This run uses the IHP SG13G2 PDK with a modified .lib file. The gates' delay, capacitance and power values were changed, so the results differ from those of the original IHP SG13G2. The other PDK files (.lef, .gds, wire RC) are unchanged.

`src/rtl/model_tick_pkg.sv`:
```
// Shared constants, state encoding and half-period helper for the model clock
// run/pause/step controller.
package model_tick_pkg;

   localparam int SHIFT_W = 5;
   localparam int CNT_W   = 16;
   localparam int HALF_W  = 31;

   localparam logic [2:0] OP_NOP   = 3'b000;
   localparam logic [2:0] OP_RUN   = 3'b001;
   localparam logic [2:0] OP_PAUSE = 3'b010;
   localparam logic [2:0] OP_STEP  = 3'b011;
   localparam logic [2:0] OP_SHIFT = 3'b100;
   localparam logic [2:0] OP_CLR   = 3'b101;

   typedef enum logic [1:0] {
      PAUSED = 2'd0,
      RUN    = 2'd1,
      STEP   = 2'd2,
      DRAIN  = 2'd3
   } state_e;

   // Terminal half-period count h-1 with h = 2^(shift-1); shift 0 behaves as 1.
   function automatic logic [HALF_W-1:0] half_max(input logic [SHIFT_W-1:0] shift);
      if (shift <= 5'd1) return '0;
      return (HALF_W'(1) << (shift - 5'd1)) - HALF_W'(1);
   endfunction

endpackage

```
`src/rtl/model_clk_prescaler.sv`:
```
// Square-wave generator: half-period counter with >= terminal compare, toggling
// model_clk and emitting registered rise (tick) and fall pulses.
module model_clk_prescaler
   import model_tick_pkg::*;
(
   input  logic               clk,
   input  logic               rst,
   input  logic [SHIFT_W-1:0] shift_i,
   input  logic               enable_i,
   output logic               model_clk_o,
   output logic               tick_o,
   output logic               fall_o
);

   logic [HALF_W-1:0] cnt_q, cnt_d;
   logic              clk_q, clk_d;
   logic              tick_q, tick_d;
   logic              fall_q, fall_d;
   logic              wrap;

   always_comb begin
      wrap   = (cnt_q >= half_max(shift_i));
      cnt_d  = cnt_q;
      clk_d  = clk_q;
      tick_d = 1'b0;
      fall_d = 1'b0;
      if (!enable_i) begin
         cnt_d = '0;
      end else if (wrap) begin
         // >= lets a shrinking shift toggle immediately instead of wrapping the counter.
         cnt_d  = '0;
         clk_d  = ~clk_q;
         tick_d = ~clk_q;
         fall_d = clk_q;
      end else begin
         cnt_d = cnt_q + 1'b1;
      end
   end

   always_ff @(posedge clk or posedge rst) begin
      if (rst) begin
         cnt_q  <= '0;
         clk_q  <= 1'b0;
         tick_q <= 1'b0;
         fall_q <= 1'b0;
      end else begin
         cnt_q  <= cnt_d;
         clk_q  <= clk_d;
         tick_q <= tick_d;
         fall_q <= fall_d;
      end
   end

   assign model_clk_o = clk_q;
   assign tick_o      = tick_q;
   assign fall_o      = fall_q;

endmodule

```
`src/rtl/model_tick_ctrl.sv`:
```
// Run/pause/single-step controller for the model clock, driven by UART command bytes.
//
// state  | meaning
// PAUSED | model_clk held low, counter cleared
// RUN    | free-running model clock
// STEP   | running until steps_left ticks have been issued
// DRAIN  | finishing the current high phase, then PAUSED
module model_tick_ctrl
   import model_tick_pkg::*;
#(
   parameter int unsigned RESET_SHIFT = 26,
   parameter bit          START_RUN   = 1'b1
)
(
   input  logic               clk,
   input  logic               rst,
   input  logic [7:0]         cmd_data,
   input  logic               cmd_valid,
   output logic               cmd_ready,
   output logic               model_clk,
   output logic               tick,
   output logic [CNT_W-1:0]   tick_count,
   output logic               running,
   output logic [SHIFT_W-1:0] shift
);

   state_e             state_q, state_d;
   logic [5:0]         steps_q, steps_d;
   logic [SHIFT_W-1:0] shift_q, shift_d;
   logic [CNT_W-1:0]   tick_count_q, tick_count_d;
   logic               enable, drain_done, fall;
   logic [2:0]         op;
   logic [4:0]         arg;

   assign op  = cmd_data[7:5];
   assign arg = cmd_data[4:0];

   // In DRAIN only a high phase may keep counting, so no new rise can start.
   assign enable     = (state_q == RUN) || (state_q == STEP) || ((state_q == DRAIN) && model_clk);
   assign drain_done = fall | ~model_clk;

   model_clk_prescaler u_prescaler (
      .clk         (clk),
      .rst         (rst),
      .shift_i     (shift_q),
      .enable_i    (enable),
      .model_clk_o (model_clk),
      .tick_o      (tick),
      .fall_o      (fall)
   );

   always_comb begin
      state_d      = state_q;
      steps_d      = steps_q;
      shift_d      = shift_q;
      tick_count_d = tick_count_q + CNT_W'(tick);
      if (cmd_valid && (op == OP_SHIFT)) shift_d = (arg == 5'd0) ? 5'd1 : arg;
      if (cmd_valid && (op == OP_CLR))   tick_count_d = '0;
      case (state_q)
         PAUSED: begin
            if (cmd_valid && (op == OP_RUN)) begin
               state_d = RUN;
            end else if (cmd_valid && (op == OP_STEP)) begin
               state_d = STEP;
               steps_d = {1'b0, arg} + 6'd1;
            end
         end
         RUN: begin
            if (cmd_valid && (op == OP_PAUSE)) state_d = DRAIN;
         end
         STEP: begin
            if (tick) steps_d = steps_q - 6'd1;
            if (cmd_valid && (op == OP_RUN))        state_d = RUN;
            else if (cmd_valid && (op == OP_PAUSE)) state_d = DRAIN;
            else if (tick && (steps_q == 6'd1))     state_d = DRAIN;
         end
         DRAIN: begin
            if (cmd_valid && (op == OP_RUN)) state_d = RUN;
            else if (drain_done)             state_d = PAUSED;
         end
         default: state_d = PAUSED;
      endcase
   end

   always_ff @(posedge clk or posedge rst) begin
      if (rst) begin
         if (START_RUN) state_q <= RUN;
         else           state_q <= PAUSED;
         steps_q      <= '0;
         shift_q      <= SHIFT_W'(RESET_SHIFT);
         tick_count_q <= '0;
      end else begin
         state_q      <= state_d;
         steps_q      <= steps_d;
         shift_q      <= shift_d;
         tick_count_q <= tick_count_d;
      end
   end

   assign cmd_ready  = 1'b1;
   assign running    = (state_q != PAUSED);
   assign tick_count = tick_count_q;
   assign shift      = shift_q;

endmodule

```
`config.mk`:
```
export PLATFORM = ihp-sg13g2
export DESIGN_NAME = model_tick_ctrl
export DESIGN_NICKNAME = d
export VERILOG_FILES = /design/src/rtl/model_tick_pkg.sv /design/src/rtl/model_clk_prescaler.sv /design/src/rtl/model_tick_ctrl.sv
export SDC_FILE = /design/constraint.sdc
export NUM_CORES = 1
export LEC_CHECK = 0
export ABC_AREA = 0
export BUFFER_PORTS_ARGS = -buffer_cell sg13g2_buf_2
export CAP_MARGIN = 5
export CELL_PAD_IN_SITES_DETAIL_PLACEMENT = 0
export CELL_PAD_IN_SITES_GLOBAL_PLACEMENT = 1
export CORE_MARGIN = 20
export CORE_UTILIZATION = 48
export DETAILED_ROUTE_END_ITERATION = 16
export GPL_TIMING_DRIVEN = 1
export LIB_FILES = /design/modified/sg13g2_stdcell_typ_1p20V_25C.lib
export MAX_ROUTING_LAYER = Metal4
export PLACE_DENSITY_LB_ADDON = 0.12
export SLEW_MARGIN = 20
export SYNTH_ARGS = -nofsm -noshare
export SYNTH_HDL_FRONTEND = slang
export SYNTH_SLANG_ARGS = --single-unit
```
`constraint.sdc`:
```
create_clock -name clk -period 1.4 [get_ports clk]
set_clock_uncertainty 0.05 [all_clocks]
set_input_delay 0.28 -clock clk [delete_from_list [all_inputs] [get_ports clk]]
set_output_delay 0.28 -clock clk [all_outputs]
set_load 0.05 [all_outputs]
```
`ihp-sg13g2_excerpts/config.mk`:
```
# Excerpt of ihp-sg13g2/config.mk
# The design's config.mk overrides what is set with ?=.
export DONT_USE_CELLS += \
sg13g2_lgcp_1 \
sg13g2_sighold \
sg13g2_slgcp_1 \
sg13g2_dfrbp_2
export MIN_ROUTING_LAYER    ?= Metal2
export MAX_ROUTING_LAYER    ?= Metal5
```
`ihp-sg13g2_excerpts/tech.lef`:
```
# Excerpt of ihp-sg13g2/lef/sg13g2_tech.lef
LAYER Metal2
  TYPE ROUTING ;
  DIRECTION VERTICAL ;
  PITCH 0.48 ;
  WIDTH 0.20 ;
END Metal2
LAYER Metal3
  TYPE ROUTING ;
  DIRECTION HORIZONTAL ;
  PITCH 0.42 ;
  WIDTH 0.20 ;
END Metal3
LAYER Metal4
  TYPE ROUTING ;
  DIRECTION VERTICAL ;
  PITCH 0.48 ;
  WIDTH 0.20 ;
END Metal4
LAYER Metal5
  TYPE ROUTING ;
  DIRECTION HORIZONTAL ;
  PITCH 0.42 ;
  WIDTH 0.20 ;
END Metal5
# Excerpt of ihp-sg13g2/lef/sg13g2_stdcell.lef
SITE CoreSite
  CLASS CORE ;
  SIZE 0.48 BY 3.78 ;
END CoreSite
```
`ihp-sg13g2_excerpts/setRC.tcl`:
```
# Excerpt of ihp-sg13g2/setRC.tcl
# Resistance in kohm and capacitance in pF, per um of wire. Final timing uses extracted values instead.
set_layer_rc -layer Metal2 -resistance 2.53519E-03 -capacitance 1.69121E-04
set_layer_rc -layer Metal3 -resistance 1.54329E-03 -capacitance 1.82832E-04
set_layer_rc -layer Metal4 -resistance 6.31424E-04 -capacitance 1.66454E-04
set_layer_rc -layer Metal5 -resistance 6.84051E-04 -capacitance 8.57431E-05
set_wire_rc -signal -resistance 2.07259E-03 -capacitance 1.73072E-04
set_wire_rc -clock -resistance 2.48603E-03 -capacitance 1.44812E-04
```
`ihp-sg13g2_excerpts/modified/cells.lib`:
```
/* modified .lib: these are not the original PDK's values */
/* An excerpt, not the whole library; the values are the modified ones that the flow read. It holds,
   for a selection of cell families, the type with the most total area after synthesis of the first
   run. It also covers part of the worst setup path after synthesis of the first run. Delay tables
   are given for some arcs of that path, cut to the rows and columns near its slews and loads. Of an
   arc's conditions, only those that set its delay on the path are kept. The other tables are
   samples, cut to their first index points. Everything else is left out. */
/* /design/modified/sg13g2_stdcell_typ_1p20V_25C.lib (modified) */
library (sg13g2_stdcell_typ_1p20V_25C) {
  delay_model : table_lookup;
  capacitive_load_unit (1,pf);
  leakage_power_unit : "1pW";
  time_unit : "1ns";
  voltage_unit : "1V";
  nom_voltage : 1.2;
  power_lut_template (POWER_7x7ds1) {
    variable_1 : input_transition_time;
    variable_2 : total_output_net_capacitance;
  }
  lu_table_template (TIMING_DELAY_7x7ds1) {
    variable_1 : input_net_transition;
    variable_2 : total_output_net_capacitance;
  }
  power_lut_template (passive_POWER_7x1ds1) {
    variable_1 : input_transition_time;
  }
  cell (sg13g2_a21oi_1) {
    area : 9.072;
    cell_leakage_power : 215.217;
    pin (Y) {
      direction : "output";
      function : "!((A1*A2)+B1)";
    }
    pin (A1) {
      direction : "input";
      capacitance : 0.00274267;
    }
    pin (A2) {
      direction : "input";
      capacitance : 0.00277504;
    }
    pin (B1) {
      direction : "input";
      capacitance : 0.00261924;
    }
  }
  cell (sg13g2_a221oi_1) {
    area : 14.5152;
    pin (Y) {
      direction : "output";
      function : "!((A1*A2)+(B1*B2)+C1)";
      timing () {
        related_pin : "A2";
        timing_sense : negative_unate;
        timing_type : combinational;
        when : "(A1 * B1 * !B2 * !C1)";
        cell_rise (TIMING_DELAY_7x7ds1) {
          index_1 ("0.0186, 0.0966, 0.174");
          index_2 ("0.001, 0.0234, 0.039");
          values ( \
            "0.090152, 0.241892, 0.346187", \
            "0.113155, 0.26585, 0.370302", \
            "0.128782, 0.283649, 0.388267" \
          );
        }
      }
    }
    pin (A1) {
      direction : "input";
      capacitance : 0.00269956;
    }
    pin (A2) {
      direction : "input";
      capacitance : 0.00273225;
    }
    pin (B1) {
      direction : "input";
      capacitance : 0.00266132;
    }
    pin (B2) {
      direction : "input";
      capacitance : 0.00274874;
    }
    pin (C1) {
      direction : "input";
      capacitance : 0.00259887;
    }
  }
  cell (sg13g2_and4_1) {
    area : 14.5152;
    cell_leakage_power : 179.253;
    pin (X) {
      direction : "output";
      function : "(A*B*C*D)";
      timing () {
        related_pin : "A";
        timing_sense : positive_unate;
        timing_type : combinational;
        cell_rise (TIMING_DELAY_7x7ds1) {
          index_1 ("0.0966, 0.174");
          index_2 ("0.001, 0.0234, 0.039");
          values ( \
            "0.0820002, 0.129625, 0.155553", \
            "0.0960022, 0.14415, 0.17025" \
          );
        }
      }
    }
    pin (A) {
      direction : "input";
      capacitance : 0.003057;
    }
    pin (B) {
      direction : "input";
      capacitance : 0.00321957;
    }
    pin (C) {
      direction : "input";
      capacitance : 0.00321364;
    }
    pin (D) {
      direction : "input";
      capacitance : 0.0032239;
    }
  }
  cell (sg13g2_buf_1) {
    area : 7.2576;
    cell_leakage_power : 195.261;
    pin (X) {
      direction : "output";
      function : "A";
    }
    pin (A) {
      direction : "input";
      capacitance : 0.00194652;
    }
  }
  cell (sg13g2_buf_8) {
    area : 23.5872;
    pin (X) {
      direction : "output";
      function : "A";
      timing () {
        related_pin : "A";
        timing_sense : positive_unate;
        timing_type : combinational;
        cell_rise (TIMING_DELAY_7x7ds1) {
          index_1 ("0.174, 0.3294");
          index_2 ("0.001, 0.1872, 0.312");
          values ( \
            "0.063869, 0.104898, 0.128455", \
            "0.0830758, 0.126515, 0.149881" \
          );
        }
      }
    }
    pin (A) {
      direction : "input";
      capacitance : 0.00736657;
    }
  }
  cell (sg13g2_dfrbpq_1) {
    area : 48.9888;
    cell_leakage_power : 566.673;
    pin (Q) {
      direction : "output";
      function : "IQ";
      timing () {
        related_pin : "CLK";
        timing_sense : non_unate;
        timing_type : rising_edge;
        cell_rise (TIMING_DELAY_7x7ds1) {
          index_1 ("0.0186, 0.0966");
          index_2 ("0.039, 0.0648");
          values ( \
            "0.219844, 0.279496", \
            "0.251601, 0.310956" \
          );
        }
      }
    }
    pin (CLK) {
      direction : "input";
      capacitance : 0.00271429;
      internal_power () {
        rise_power (passive_POWER_7x1ds1) {
          index_1 ("0.0186, 0.0966, 0.174");
          values ( \
            "0.00673855, 0.0065029, 0.00651901" \
          );
        }
      }
    }
    pin (D) {
      direction : "input";
      capacitance : 0.00139123;
    }
    pin (RESET_B) {
      direction : "input";
      capacitance : 0.00498493;
    }
    ff (IQ,IQN) {
      clear : "RESET_B'";
      clocked_on : "CLK";
      next_state : "D";
    }
  }
  cell (sg13g2_inv_1) {
    area : 5.4432;
    cell_leakage_power : 129.157;
    pin (Y) {
      direction : "output";
      function : "!(A)";
      timing () {
        related_pin : "A";
        timing_sense : negative_unate;
        timing_type : combinational;
        cell_rise (TIMING_DELAY_7x7ds1) {
          index_1 ("0.0186, 0.0966");
          index_2 ("0.001, 0.0234, 0.039");
          values ( \
            "0.0150122, 0.0619747, 0.09354", \
            "0.0290784, 0.0929867, 0.12581" \
          );
        }
      }
    }
    pin (A) {
      direction : "input";
      capacitance : 0.00318287;
    }
  }
  cell (sg13g2_mux2_1) {
    area : 18.144;
    cell_leakage_power : 495.141;
    pin (X) {
      direction : "output";
      function : "(!S*A0)+(S*A1)";
      timing () {
        related_pin : "A0";
        timing_sense : positive_unate;
        timing_type : combinational;
        cell_rise (TIMING_DELAY_7x7ds1) {
          index_1 ("0.0186, 0.0966, 0.174");
          index_2 ("0.001, 0.0234, 0.039");
          values ( \
            "0.0668757, 0.126655, 0.16423", \
            "0.0969375, 0.156998, 0.194655", \
            "0.117394, 0.178211, 0.215989" \
          );
        }
      }
    }
    pin (A0) {
      direction : "input";
      capacitance : 0.00333666;
    }
    pin (A1) {
      direction : "input";
      capacitance : 0.00346153;
    }
    pin (S) {
      direction : "input";
      capacitance : 0.00606037;
    }
  }
  cell (sg13g2_nand2_1) {
    area : 7.2576;
    cell_leakage_power : 151.117;
    pin (Y) {
      direction : "output";
      function : "!(A*B)";
    }
    pin (A) {
      direction : "input";
      capacitance : 0.00265506;
    }
    pin (B) {
      direction : "input";
      capacitance : 0.00273987;
    }
  }
  cell (sg13g2_nand4_1) {
    area : 10.8864;
    pin (Y) {
      direction : "output";
      function : "!(A*B*C*D)";
      timing () {
        related_pin : "A";
        timing_sense : negative_unate;
        timing_type : combinational;
        cell_fall (TIMING_DELAY_7x7ds1) {
          index_1 ("0.0186, 0.0966");
          index_2 ("0.001, 0.0234, 0.039");
          values ( \
            "0.0359996, 0.148812, 0.22599", \
            "0.0524688, 0.169786, 0.247253" \
          );
        }
      }
    }
    pin (A) {
      direction : "input";
      capacitance : 0.00264135;
    }
    pin (B) {
      direction : "input";
      capacitance : 0.00276951;
    }
    pin (C) {
      direction : "input";
      capacitance : 0.00278674;
    }
    pin (D) {
      direction : "input";
      capacitance : 0.00275939;
    }
  }
  cell (sg13g2_nor2_1) {
    area : 7.2576;
    cell_leakage_power : 166.676;
    pin (Y) {
      direction : "output";
      function : "!(A+B)";
      timing () {
        related_pin : "A";
        timing_sense : negative_unate;
        timing_type : combinational;
        cell_rise (TIMING_DELAY_7x7ds1) {
          index_1 ("0.0186, 0.0966");
          index_2 ("0.001, 0.0234, 0.039");
          values ( \
            "0.0264272, 0.108938, 0.165498", \
            "0.0413347, 0.128545, 0.185296" \
          );
        }
      }
      internal_power () {
        related_pin : "B";
        rise_power (POWER_7x7ds1) {
          index_1 ("0.0186, 0.0966, 0.174");
          index_2 ("0.001, 0.0234, 0.039");
          values ( \
            "0.00135263, 0.00160562, 0.00160714", \
            "0.00130212, 0.00145224, 0.00147375", \
            "0.00139542, 0.00143885, 0.00145038" \
          );
        }
      }
    }
    pin (A) {
      direction : "input";
      capacitance : 0.00328393;
    }
    pin (B) {
      direction : "input";
      capacitance : 0.00315258;
    }
  }
  cell (sg13g2_o21ai_1) {
    area : 9.072;
    cell_leakage_power : 208.956;
    pin (Y) {
      direction : "output";
      function : "!((A1+A2)*B1)";
      timing () {
        related_pin : "A2";
        timing_sense : negative_unate;
        timing_type : combinational;
        cell_rise (TIMING_DELAY_7x7ds1) {
          index_1 ("0.0186, 0.0966, 0.174");
          index_2 ("0.001, 0.0234");
          values ( \
            "0.0538051, 0.199055", \
            "0.0808656, 0.231833", \
            "0.0998586, 0.263851" \
          );
        }
      }
    }
    pin (A1) {
      direction : "input";
      capacitance : 0.00360756;
    }
    pin (A2) {
      direction : "input";
      capacitance : 0.00357444;
    }
    pin (B1) {
      direction : "input";
      capacitance : 0.0034343;
    }
  }
  cell (sg13g2_or2_1) {
    area : 9.072;
    cell_leakage_power : 211.407;
    pin (X) {
      direction : "output";
      function : "(A+B)";
    }
    pin (A) {
      direction : "input";
      capacitance : 0.00266625;
    }
    pin (B) {
      direction : "input";
      capacitance : 0.00248089;
    }
  }
  cell (sg13g2_or3_1) {
    area : 12.7008;
    pin (X) {
      direction : "output";
      function : "(A+B+C)";
      timing () {
        related_pin : "B";
        timing_sense : positive_unate;
        timing_type : combinational;
        cell_fall (TIMING_DELAY_7x7ds1) {
          index_1 ("0.0186, 0.0966");
          index_2 ("0.001, 0.0234");
          values ( \
            "0.115296, 0.182785", \
            "0.140645, 0.208374" \
          );
        }
      }
    }
    pin (A) {
      direction : "input";
      capacitance : 0.00280177;
    }
    pin (B) {
      direction : "input";
      capacitance : 0.00272984;
    }
    pin (C) {
      direction : "input";
      capacitance : 0.00259533;
    }
  }
  cell (sg13g2_tiehi) {
    area : 7.2576;
    cell_leakage_power : 100.454;
    pin (L_HI) {
      direction : "output";
      function : "1";
    }
  }
  cell (sg13g2_xnor2_1) {
    area : 14.5152;
    cell_leakage_power : 237.616;
    pin (Y) {
      direction : "output";
      function : "!(A^B)";
      timing () {
        related_pin : "B";
        timing_sense : positive_unate;
        timing_type : combinational;
        when : "A";
        cell_rise (TIMING_DELAY_7x7ds1) {
          index_1 ("0.0966, 0.174, 0.3294");
          index_2 ("0.001, 0.0234");
          values ( \
            "0.0732416, 0.123123", \
            "0.0888257, 0.13936", \
            "0.110838, 0.163195" \
          );
        }
      }
      internal_power () {
        related_pin : "B";
        rise_power (POWER_7x7ds1) {
          index_1 ("0.0186, 0.0966");
          index_2 ("0.001, 0.0234");
          values ( \
            "0.00445461, 0.0044361", \
            "0.00426578, 0.00435407" \
          );
        }
      }
    }
    pin (A) {
      direction : "input";
      capacitance : 0.00517205;
    }
    pin (B) {
      direction : "input";
      capacitance : 0.00468125;
    }
  }
}
```
The following results are with the modified .lib, not the original.
# After elaboration in Yosys (flattened, before gate mapping)
# Cells that the tools add are included.
[word_totals]
register_bits = 63
out_inout_bits = 25
in_bits = 11
wordCells = 75
[op_classes]
n_bitwise = 2
n_lt_le_gt_ge = 2
n_reduce_logical = 16
add_sub_neg = 6
eq_ne = 16
muxes = 24
n_shift = 1
[ops]
columns = ["operator", "n"]
rows = [
  ["2-to-1 mux 31 bit", 4],
  ["adder 31 x 1 -> 31 bit (second input constant)", 1],
  [">= comparator 31 bit", 1],
  ["left shift 1 x 5 -> 31 bit (first input constant)", 1],
  ["subtractor 31 x 2 -> 31 bit (second input constant)", 1],
  ["2-to-1 mux 6 bit", 3],
  ["adder 16 x 1 -> 16 bit", 1],
  ["2-to-1 mux 16 bit", 1],
  ["2-to-1 mux 2 bit", 8],
  ["case mux 6 bit (2 select lines)", 1],
  ["case mux 2 bit (4 select lines)", 1],
  ["AND reduction 4 bit", 2],
  ["logical AND 1 bit", 7],
  ["adder 5 x 1 -> 6 bit (second input constant)", 1],
  ["equality test 3 x 2 -> 1 bit (second input constant)", 2],
  ["equality test 3 bit (second input constant)", 2],
  ["equality test 6 x 1 -> 1 bit (second input constant)", 1],
  ["subtractor 6 x 1 -> 6 bit (second input constant)", 1],
  ["<= comparator 5 x 1 -> 1 bit (second input constant)", 1],
  ["logical NOT 5 bit", 1],
  ["2-to-1 mux 1 bit", 5],
  ["2-to-1 mux 5 bit", 1],
  ["subtractor 5 x 1 -> 5 bit (second input constant)", 1],
  ["equality test 2 bit (second input constant)", 2],
  ["other kinds (13)", 17],
]

# Longest topological paths before layout
# Gate-level depths: netlist of the first run.
[logic_depth]
ltp_word = 7
mapped_depth = 12
depth_no_buf = 8

# By module
# From an unflattened synthesis of the first run, not the netlist that was laid out.
[hier_totals]
hier_cells = 475
area_unflattened_um2 = 7045.1
[modules_own_cells]
columns = ["mod", "cells_each", "area_per_inst_um2", "n_inst"]
rows = [
  ["model_clk_prescaler", 298, 4181.9, 1],
  ["model_tick_ctrl", 177, 2863.1, 1],
]

# Worst setup path before layout of the first run
# OpenSTA, ideal clock, no wires.
[synth_timing]
path_kind = "register to register"
start = "register shift_q[2] (netlist: shift[2])"
end = "register u_prescaler.clk_q (netlist: u_prescaler.model_clk_o)"
t_arrival_ns = 1.047
path_stages_with_launch = 10
slack_ns = 0.201
synth_period_minus_slack_ns = 1.199
n_path_buf = 2
required_time_ns = 1.248
cell_sequence = "dfrbpq_1 -> buf_8 -> buf_2 -> nand4_1 -> a221oi_1 -> and4_1 -> nand4_1 -> or3_1 -> o21ai_1 -> xnor2_1"
[synth_via]
elab_chain_len = 6
word_cells_on_any_way = 8
classes_between = "2 x add/sub; 2 x order compare; 1 x shift; 2 x mux; 1 x reduce/logical"
[synth_lines]
columns = ["item", "line", "source"]
rows = [
  ["start: declaration", "model_tick_ctrl.sv:29", "logic [SHIFT_W-1:0] shift_q, shift_d;"],
  ["start signal: assignment", "model_tick_ctrl.sv:90", "shift_q <= SHIFT_W'(RESET_SHIFT);"],
  ["start signal: assignment", "model_tick_ctrl.sv:95", "shift_q <= shift_d;"],
  ["subtractor 5 x 1 -> 5 bit", "model_tick_pkg.sv:26", "return (HALF_W'(1) << (shift - 5'd1)) - HALF_W'(1);"],
  ["left shift 1 x 5 -> 31 bit", "model_tick_pkg.sv:26", ""],
  ["subtractor 31 x 2 -> 31 bit", "model_tick_pkg.sv:26", ""],
  ["2-to-1 mux 31 bit (*)", "model_tick_pkg.sv:26", ""],
  [">= comparator 31 bit (*)", "model_clk_prescaler.sv:22", "wrap = (cnt_q >= half_max(shift_i));"],
  ["AND reduction 2 bit (no source line) (*)", "-", ""],
  ["end signal: assignment", "model_clk_prescaler.sv:48", "clk_q <= clk_d;"],
  ["end: declaration", "model_clk_prescaler.sv:16", "logic clk_q, clk_d;"],
]
# Every way passes the cells marked *; elsewhere a longest branch is shown, timed or not.
# A chain may end at the register's enable or synchronous reset.

# Worst setup path after layout of the first run
[layout_timing]
start = "register shift_q[3] (netlist: shift[3])"
end = "register u_prescaler.cnt_q[15]"
[layout_via]
elab_chain_len = 7
word_cells_on_any_way = 9
classes_between = "2 x add/sub; 2 x order compare; 1 x shift; 4 x mux"
[layout_lines]
columns = ["item", "line", "source"]
rows = [
  ["subtractor 5 x 1 -> 5 bit", "model_tick_pkg.sv:26", ""],
  ["left shift 1 x 5 -> 31 bit", "model_tick_pkg.sv:26", ""],
  ["subtractor 31 x 2 -> 31 bit", "model_tick_pkg.sv:26", ""],
  ["2-to-1 mux 31 bit (*)", "model_tick_pkg.sv:26", ""],
  [">= comparator 31 bit (*)", "model_clk_prescaler.sv:22", ""],
  ["2-to-1 mux 31 bit (*)", "model_clk_prescaler.sv:29", "end else if (wrap) begin"],
  ["2-to-1 mux 31 bit (*)", "model_clk_prescaler.sv:27", "if (!enable_i) begin"],
  ["net u_prescaler.cnt_d[15]", "model_clk_prescaler.sv:15", "logic [HALF_W-1:0] cnt_q, cnt_d;"],
  ["end signal: assignment", "model_clk_prescaler.sv:47", "cnt_q <= cnt_d;"],
  ["end: declaration", "model_clk_prescaler.sv:15", ""],
]
# Mark *: on every way through the listed nets, which the timed path passes. The rest lies on a longest branch.

# The excerpt's cells in the synthesized netlist of the first run
[synth_cells_by_type]
columns = ["cell", "n", "total_area_um2"]
rows = [
  ["dfrbpq_1", 62, 3037.3],
  ["nor2_1", 73, 529.8],
  ["xnor2_1", 30, 435.5],
  ["o21ai_1", 42, 381.0],
  ["a21oi_1", 25, 226.8],
  ["buf_1", 31, 225.0],
  ["nand2_1", 31, 225.0],
  ["a221oi_1", 8, 116.1],
  ["and4_1", 8, 116.1],
  ["inv_1", 20, 108.9],
  ["nand4_1", 10, 108.9],
  ["or2_1", 8, 72.6],
  ["buf_8", 3, 70.8],
  ["mux2_1", 1, 18.1],
  ["or3_1", 1, 12.7],
  ["tiehi", 1, 7.3],
  ["types not in the excerpt (17)", 121, 1386.1],
  ["all cells", 475, 7077.9],
]

# Slew, load and delay along the worst setup path after synthesis of the first run
# OpenSTA, ideal clock, no wires.
[synth_launch]
path_kind = "register to register"
launch_clock_arrival_ns = 0.0000
[synth_arcs]
columns = ["cell", "arc", "edges", "input_slew_ns", "fanout", "load_pF", "arc_delay_ns"]
rows = [
  ["dfrbpq_1", "CLK to Q", "rise to rise", 0.0000, 2, 0.0575, 0.2551],
  ["buf_8", "A to X", "rise to rise", 0.1990, 9, 0.0258, 0.0725],
  ["buf_2", "A to X", "rise to rise", 0.0187, 10, 0.0316, 0.0556],
  ["nand4_1", "A to Y", "rise to fall", 0.0402, 1, 0.0027, 0.0492],
  ["a221oi_1", "A2 to Y", "fall to rise", 0.0451, 3, 0.0084, 0.1481],
  ["and4_1", "A to X", "rise to rise", 0.1316, 1, 0.0027, 0.0919],
  ["nand4_1", "A to Y", "rise to fall", 0.0225, 2, 0.0052, 0.0581],
  ["or3_1", "B to X", "fall to fall", 0.0617, 1, 0.0034, 0.1365],
  ["o21ai_1", "A2 to Y", "fall to rise", 0.0319, 2, 0.0080, 0.1044],
  ["xnor2_1", "B to Y", "rise to rise", 0.1069, 1, 0.0014, 0.0762],
]
[synth_path_end]
t_arrival_ns = 1.0474
required_time_ns = 1.2481
slack_ns = 0.2007

The following results are with the modified .lib, not the original.
==> results.cfg, run 1 <==
[die]
die_area_um2 = 26100
die_w_um = 161
core-area_um2 = 14200
std_cell_rows = 31
start_util_pct = 49.9
die-height_um = 161
io_pins = 36
nWellTaps = 0

[routing]
num_vias = 3244
drt_iter0_drc = 178
wirelength_um = 12400
first_pass_iters = 4
vias_per_cell = 6.23
drtAntennaViolNets = 0
drc_errors = 0
dr_wl_metal3_um = 5460
metal2_length_um = 6550
wl_metal4_um = 402
wire_per_inst_um = 23.8

[layout]
final_cells = 521
n_fill_cell = 831
fin_util_pct = 53.6
nNetsFinal = 532
area_growth_syn_to_layout_pct = 7.41
regArea_um2 = 3040
n_antenna_cell = 0
postLayoutCellArea_um2 = 7600
multi_input_comb_area_um2 = 3460
layout-drive-gt1-share_pct = 11.5

[global_route]
grt_use_total_pct = 9.24
antenna_found_initial = 0
gr-total-overflow = 0
grt_max_degree = 17
grt_pass1_wl_um = 20100
grt_pass1_vias = 3276

[pwr]
power.density_nw_per_um2 = 485
leakagePower_nw = 742
vdd_drop_max_mv = 9.47

[synthesis]
synth_common_cells = nor2_1 (73), dfrbpq_1 (62), o21ai_1 (42), buf_1 (31), nand2_1 (31)
post-synth-top-count-cell = nor2_1
ys_types = 33
synthCells = 475
synth_flop_cell = dfrbpq_1
synth_warnings = 1
synth.area.top_cells = dfrbpq_1 (43%), nor2_1 (7.5%), xnor2_1 (6.2%)
syn-cell-area_um2 = 7080
yosys.area.top_type = dfrbpq_1
yosys_register_bits = 62
avgSynthCellArea_um2 = 14.9
syn-num-nets = 486
yosysSeqAreaShare_pct = 42.9
synth_top_area_share_pct = 42.9

[sta]
finalHoldViolCount = 0
hold_ws_ns = 0.175
fmax_mhz = 772
period_needed_ns = 1.29
drv_fanout = 1
post-route-period-util_pct = 92.5
setup_violations = 0
worst_pin_slew_ns = 0.300
timing.setup.tns_ns = 0
slew_headroom_pct = 88.0
slew_viol_final = 0
rsz0062_at_grt = false

[flow_run]
maxCapViolations = 0

[hold_path]
worstHoldStart = u_prescaler.model_clk_o
hold-path-cell-count = 1
min_path_type = reg -> reg
holdPathEnd = u_prescaler.fall_o

[clock_tree]
cts-root-buf = buf_4
clock_path_buffers = 2
cts_tree = done
cts_sinks = 62
clk_latency_ns = 0.16
path_clk_slew_ns = 0.02
hold_buffers = 0
cts-buffers-inserted = 17
htreeDepth = 4

[worst_setup_path]
critPathKind = reg -> reg
r2r_setup_slack_ns = 0.11
startpoint = shift[3]
required_ns = 1.41
slowest_stage = dfrbpq_1
worstPathCellList = buf_1 > buf_1 > nor2_1 > nand2b_1 > a221oi_1 > o21ai_1 > nor2_1 > a221oi_1 > nand3b_1 > buf_2 > buf_1 > nor2_1
r2r_end = u_prescaler.cnt_q[15]
r2r-start = shift[3]
critPathArrivalTime_ns = 1.30
crit_fanout = 8
end_kind = register
max_stage_delay_ns = 0.14
cp-start-kind = register
rr_worst_depth = 12

[place]
placedCellCount = 499
io_buffers = 34
placed_area_um2 = 7170
gp_congestion = 0.595
dp_hpwl_um = 9450

[run_status]
outcome = complete, but fails checks
violations = fanout limit
-- placed cells by master, fill, tap and decap left out, types with 4 or more instances in the layout --
| cell | n |
|---|---|
| o21ai_1 | 42 |
| and2_1 | 12 |
| nand2b_1 | 15 |
| or2_1 | 8 |
| nand3_1 | 14 |
| a21oi_1 | 25 |
| xnor2_1 | 30 |
| nor4_1 | 7 |
| dfrbpq_1 | 62 |
| nor2b_1 | 4 |
| nor3_1 | 14 |
| buf_2 | 37 |
| nand4_1 | 10 |
| a21o_1 | 8 |
| nand2_1 | 31 |
| a221oi_1 | 8 |
| xor2_1 | 21 |
| and4_1 | 8 |
| nor2_1 | 73 |
| inv_1 | 22 |
| buf_8 | 16 |
| buf_1 | 34 |
-- cell type report --
cell class,count,area share [%]
Clock buffer,17,5.16
Clock inverter,2,0.143
Inverter,20,1.43
Multi-Input combinational cell,348,45.6
Sequential cell,62,40.0
Tie cell,1,0.0955
Timing Repair Buffer,71,7.66
-- logic make-up (layout without fill, tap and decap cells) --
| kind of cell | after synthesis | count (layout) | synth area share (%) |
|---|---|---|---|
| other | 1 | 1 | 0.103 |
| XOR/XNOR | 51 | 51 | 10.5 |
| AND/OR/NAND/NOR | 210 | 210 | 26.0 |
| multiplexers | 1 | 1 | 0.256 |
| AO/OA/AOI/OAI | 86 | 86 | 12.1 |
| buffers and inverters | 64 | 110 | 8.10 |
| flip-flops | 62 | 62 | 42.9 |
-- sequential cells by signal (all words and copies together), names as in the netlist --
register                 flops
u_prescaler.cnt_q           30
u_prescaler.tick_o           1
state_q                      2
tick_count                  16
u_prescaler.model_clk_o      1
steps_q                      6
shift                        5
u_prescaler.fall_o           1
-- metrics by stage --
step	worst slack (ns)	power [mW]
finish	0.105	3.69
global route	0.00600	3.92
CTS	0.0756	3.73
detailed placement	0.0849	2.63
global placement	0.100	2.63
floorplan	0.150	2.43
-- critical path: cells and delay by family (launching register included) --
| family | cells | cell delay (ns) |
|---|---|---|
| AND/OR/NAND/NOR | 5 | 0.38 |
| flip-flops | 1 | 0.14 |
| buffers and inverters | 4 | 0.31 |
| AO/OA/AOI/OAI | 3 | 0.32 |
-- routing by layer --
| metal | vias to the layer above | global-route usage, % | share of wire, % |
|---|---|---|---|
| Metal1 | 1728 | - | - |
| Metal2 | 1447 | 16.9 | 53 |
| Metal3 | 69 | 10.3 | 44 |
| Metal4 | 0 | 0.192 | 3.2 |
| Metal5 | - | - | 0 |
-- report_power, final --
part           internal (mW)  switching (mW)
registers               1.62           0.114
logic                  0.240           0.655
clock network          0.573           0.487
total                   2.43            1.26
-- worst max-delay path by stage --
stage,endpoint,cells past startpoint
6_report,u_prescaler.cnt_q[15],12
5_1_grt,u_prescaler.cnt_q[15],12
4_1_cts,u_prescaler.cnt_q[15],11
3_5_place_dp,u_prescaler.cnt_q[20],11
3_3_place_gp,u_prescaler.cnt_q[3],11
2_1_floorplan,shift[0],1
-- timing repair --
action,4_1_cts,5_1_grt
setup buffers,0,3
resized for setup,0,1
setup endpoints to repair,0,20
Note: power is estimated with default switching activity, not from simulation.
==> run 2, diff against run 1 <==
--- a/config.mk
+++ b/config.mk
@@ -10,6 +10,7 @@
 export CAP_MARGIN = 5
 export CELL_PAD_IN_SITES_DETAIL_PLACEMENT = 0
 export CELL_PAD_IN_SITES_GLOBAL_PLACEMENT = 1
+export CORE_ASPECT_RATIO = 0.75
 export CORE_MARGIN = 20
 export CORE_UTILIZATION = 48
 export DETAILED_ROUTE_END_ITERATION = 16
The following results are with the modified .lib, not the original.
==> run 2 against run 1 <==
The flow still finishes with violations (fanout limit). Cell area increased by 4.7%. Sequential cell count unchanged. Hold slack improved by 0.0063 ns. Routed wire length grew 4.2%. Largest cell class unchanged. Total power grew 19%. Global-route usage is 0.26 points higher. Setup slack gained 0.0014 ns.
==> results.cfg, run 2 (synthesis results as in run 1) <==
[clock_tree]
clock_path_buffers = 2
clk_latency_ns = 0.14
htreeDepth = 4
post_cts_resized = 0
cts-buffers-inserted = 17
cts_tree = done
hold_buffers = 0
postCtsSetupRepairBufs = 0
cts_sinks = 62
cts-root-buf = buf_8
path_clk_slew_ns = 0.01

[layout]
mostFrequentLayoutCell = nor2_1
layout-drive-gt1-share_pct = 11.3
area_growth_syn_to_layout_pct = 12.4
nNetsFinal = 532
n_antenna_cell = 0
final_cell_mix = nor2_1 (73), dfrbpq_1 (62), o21ai_1 (42), buf_2 (36), buf_1 (35)
largest_reg_flops = 30
regMostFlops = u_prescaler.cnt_q

[sta]
finalWorstSetupSlack_ns = 0.107
fmax_mhz = 773
setup_violations = 0
finalHoldViolCount = 0
post-route-period-util_pct = 92.4
drv_fanout = 1
worst_pin_slew_ns = 0.199
period_needed_ns = 1.29
rsz0062_at_grt = false
hold_ws_ns = 0.181
slew_headroom_pct = 92.1
timing.setup.tns_ns = 0
slew_viol_final = 0

[die]
die_area_um2 = 26200
die_w_um = 180
nWellTaps = 0
start_util_pct = 49.6
core-area_um2 = 14300
die-height_um = 145
std_cell_rows = 27
io_pins = 36

[place]
gp_congestion = 0.623
io_buffers = 34
pre_cts_ws_ns = 0.0982
dp_hpwl_um = 9930

[worst_setup_path]
startpoint = shift[1]
r2r-start = shift[1]
required_ns = 1.39
critPathArrivalTime_ns = 1.28
crit_fanout = 8
end_kind = register
critPathKind = reg -> reg
cp-start-kind = register

[routing]
drt_iter0_drc = 190
wire_per_inst_um = 24.8
drc_errors = 0
dr_wl_metal3_um = 6180
drtAntennaViolNets = 0
wirelength_um = 12900
first_pass_iters = 4
wl_metal4_um = 216
num_vias = 3196
vias_per_cell = 6.13
metal2_length_um = 6540

[pwr]
vdd_drop_max_mv = 21.8
clockPowerShare_pct = 39.7
power.density_nw_per_um2 = 550
leakagePower_nw = 736
p_seq_share_pct = 39.7
p_int_mw = 3.00
combPwrFrac_pct = 20.6
switchingPower_mw = 1.38
swShare_pct = 31.5

[global_route]
grt_pass1_vias = 3364
grt_pass1_wl_um = 21100
grt_use_total_pct = 9.50
antenna_found_initial = 0
gr-total-overflow = 0
grt_max_degree = 17

[run_status]
violations = fanout limit
outcome = complete, but fails checks

[flow_run]
maxCapViolations = 0

[hold_path]
min_path_type = reg -> reg
worstHoldStart = u_prescaler.model_clk_o
## run 2: cell types whose count changed in the layout (fill, tap and decap cells not counted)
cell	before	now
buf_1	34	35
buf_16	0	16
buf_2	37	36
buf_4	1	0
buf_8	16	1
## run 2: cell type report
type | count | area, µm²
inverter | 20 | 109
clock inverter | 2 | 10.9
multi-input combinational | 348 | 3460
fill | 804 | 6300
clock buffer | 17 | 749
timing repair buffer | 71 | 581
tie | 1 | 7.26
sequential | 62 | 3040
## run 2: stage by stage
step / cell area, µm² / std cells / power (mW) / utilization (%)
after global placement: 7190 / 502 / 2.63 / 50.5
after global routing: 7960 / 521 / 4.59 / 55.8
after floorplan: 7080 / 475 / 2.43 / -
after detailed placement: 7190 / 502 / 2.64 / 50.5
after CTS: 7950 / 521 / 4.41 / 55.8
final: 7960 / 521 / 4.38 / 55.8
## run 2: routing by layer
metal   track usage [%]  up-vias  share of wire [%]
Metal5                -        -                  0
Metal2             15.9     1432                 51
Metal1                -     1723                  -
Metal4                0        0                1.7
Metal3             11.9       41                 48
## run 2: critical path, cell delays in order, from the launching register on
cell and delay [ns]:
dfrbpq_1 0.16, buf_2 0.07, buf_1 0.06, nor2_1 0.11, nand2b_1 0.06, a221oi_1 0.12
o21ai_1 0.14, nor2_1 0.07, a221oi_1 0.07, nand3b_1 0.09, buf_1 0.08, buf_1 0.08
nor2_1 0.04
## run 2: power groups by stage
| stage | clock network [mW] | logic, mW | registers (mW) |
|---|---|---|---|
| global route | 1.83 | 1.00 | 1.76 |
| CTS | 1.77 | 0.899 | 1.74 |
| finish | 1.74 | 0.901 | 1.74 |
| detailed placement | 0 | 0.896 | 1.74 |
| floorplan | 0 | 0.687 | 1.75 |
| global placement | 0 | 0.887 | 1.74 |
## run 2: path summary, 6_finish.rpt
path	end	slack (ns)	cells after the start
worst min-delay path	u_prescaler.fall_o	0.18	1
worst min register to register	u_prescaler.fall_o	0.18	1
max in group asynchronous	u_prescaler.cnt_q[18]	0.72	4
worst max register to register	u_prescaler.cnt_q[26]	0.11	12
worst max-delay path	u_prescaler.cnt_q[26]	0.11	12
min in group asynchronous	u_prescaler.cnt_q[13]	0.32	2
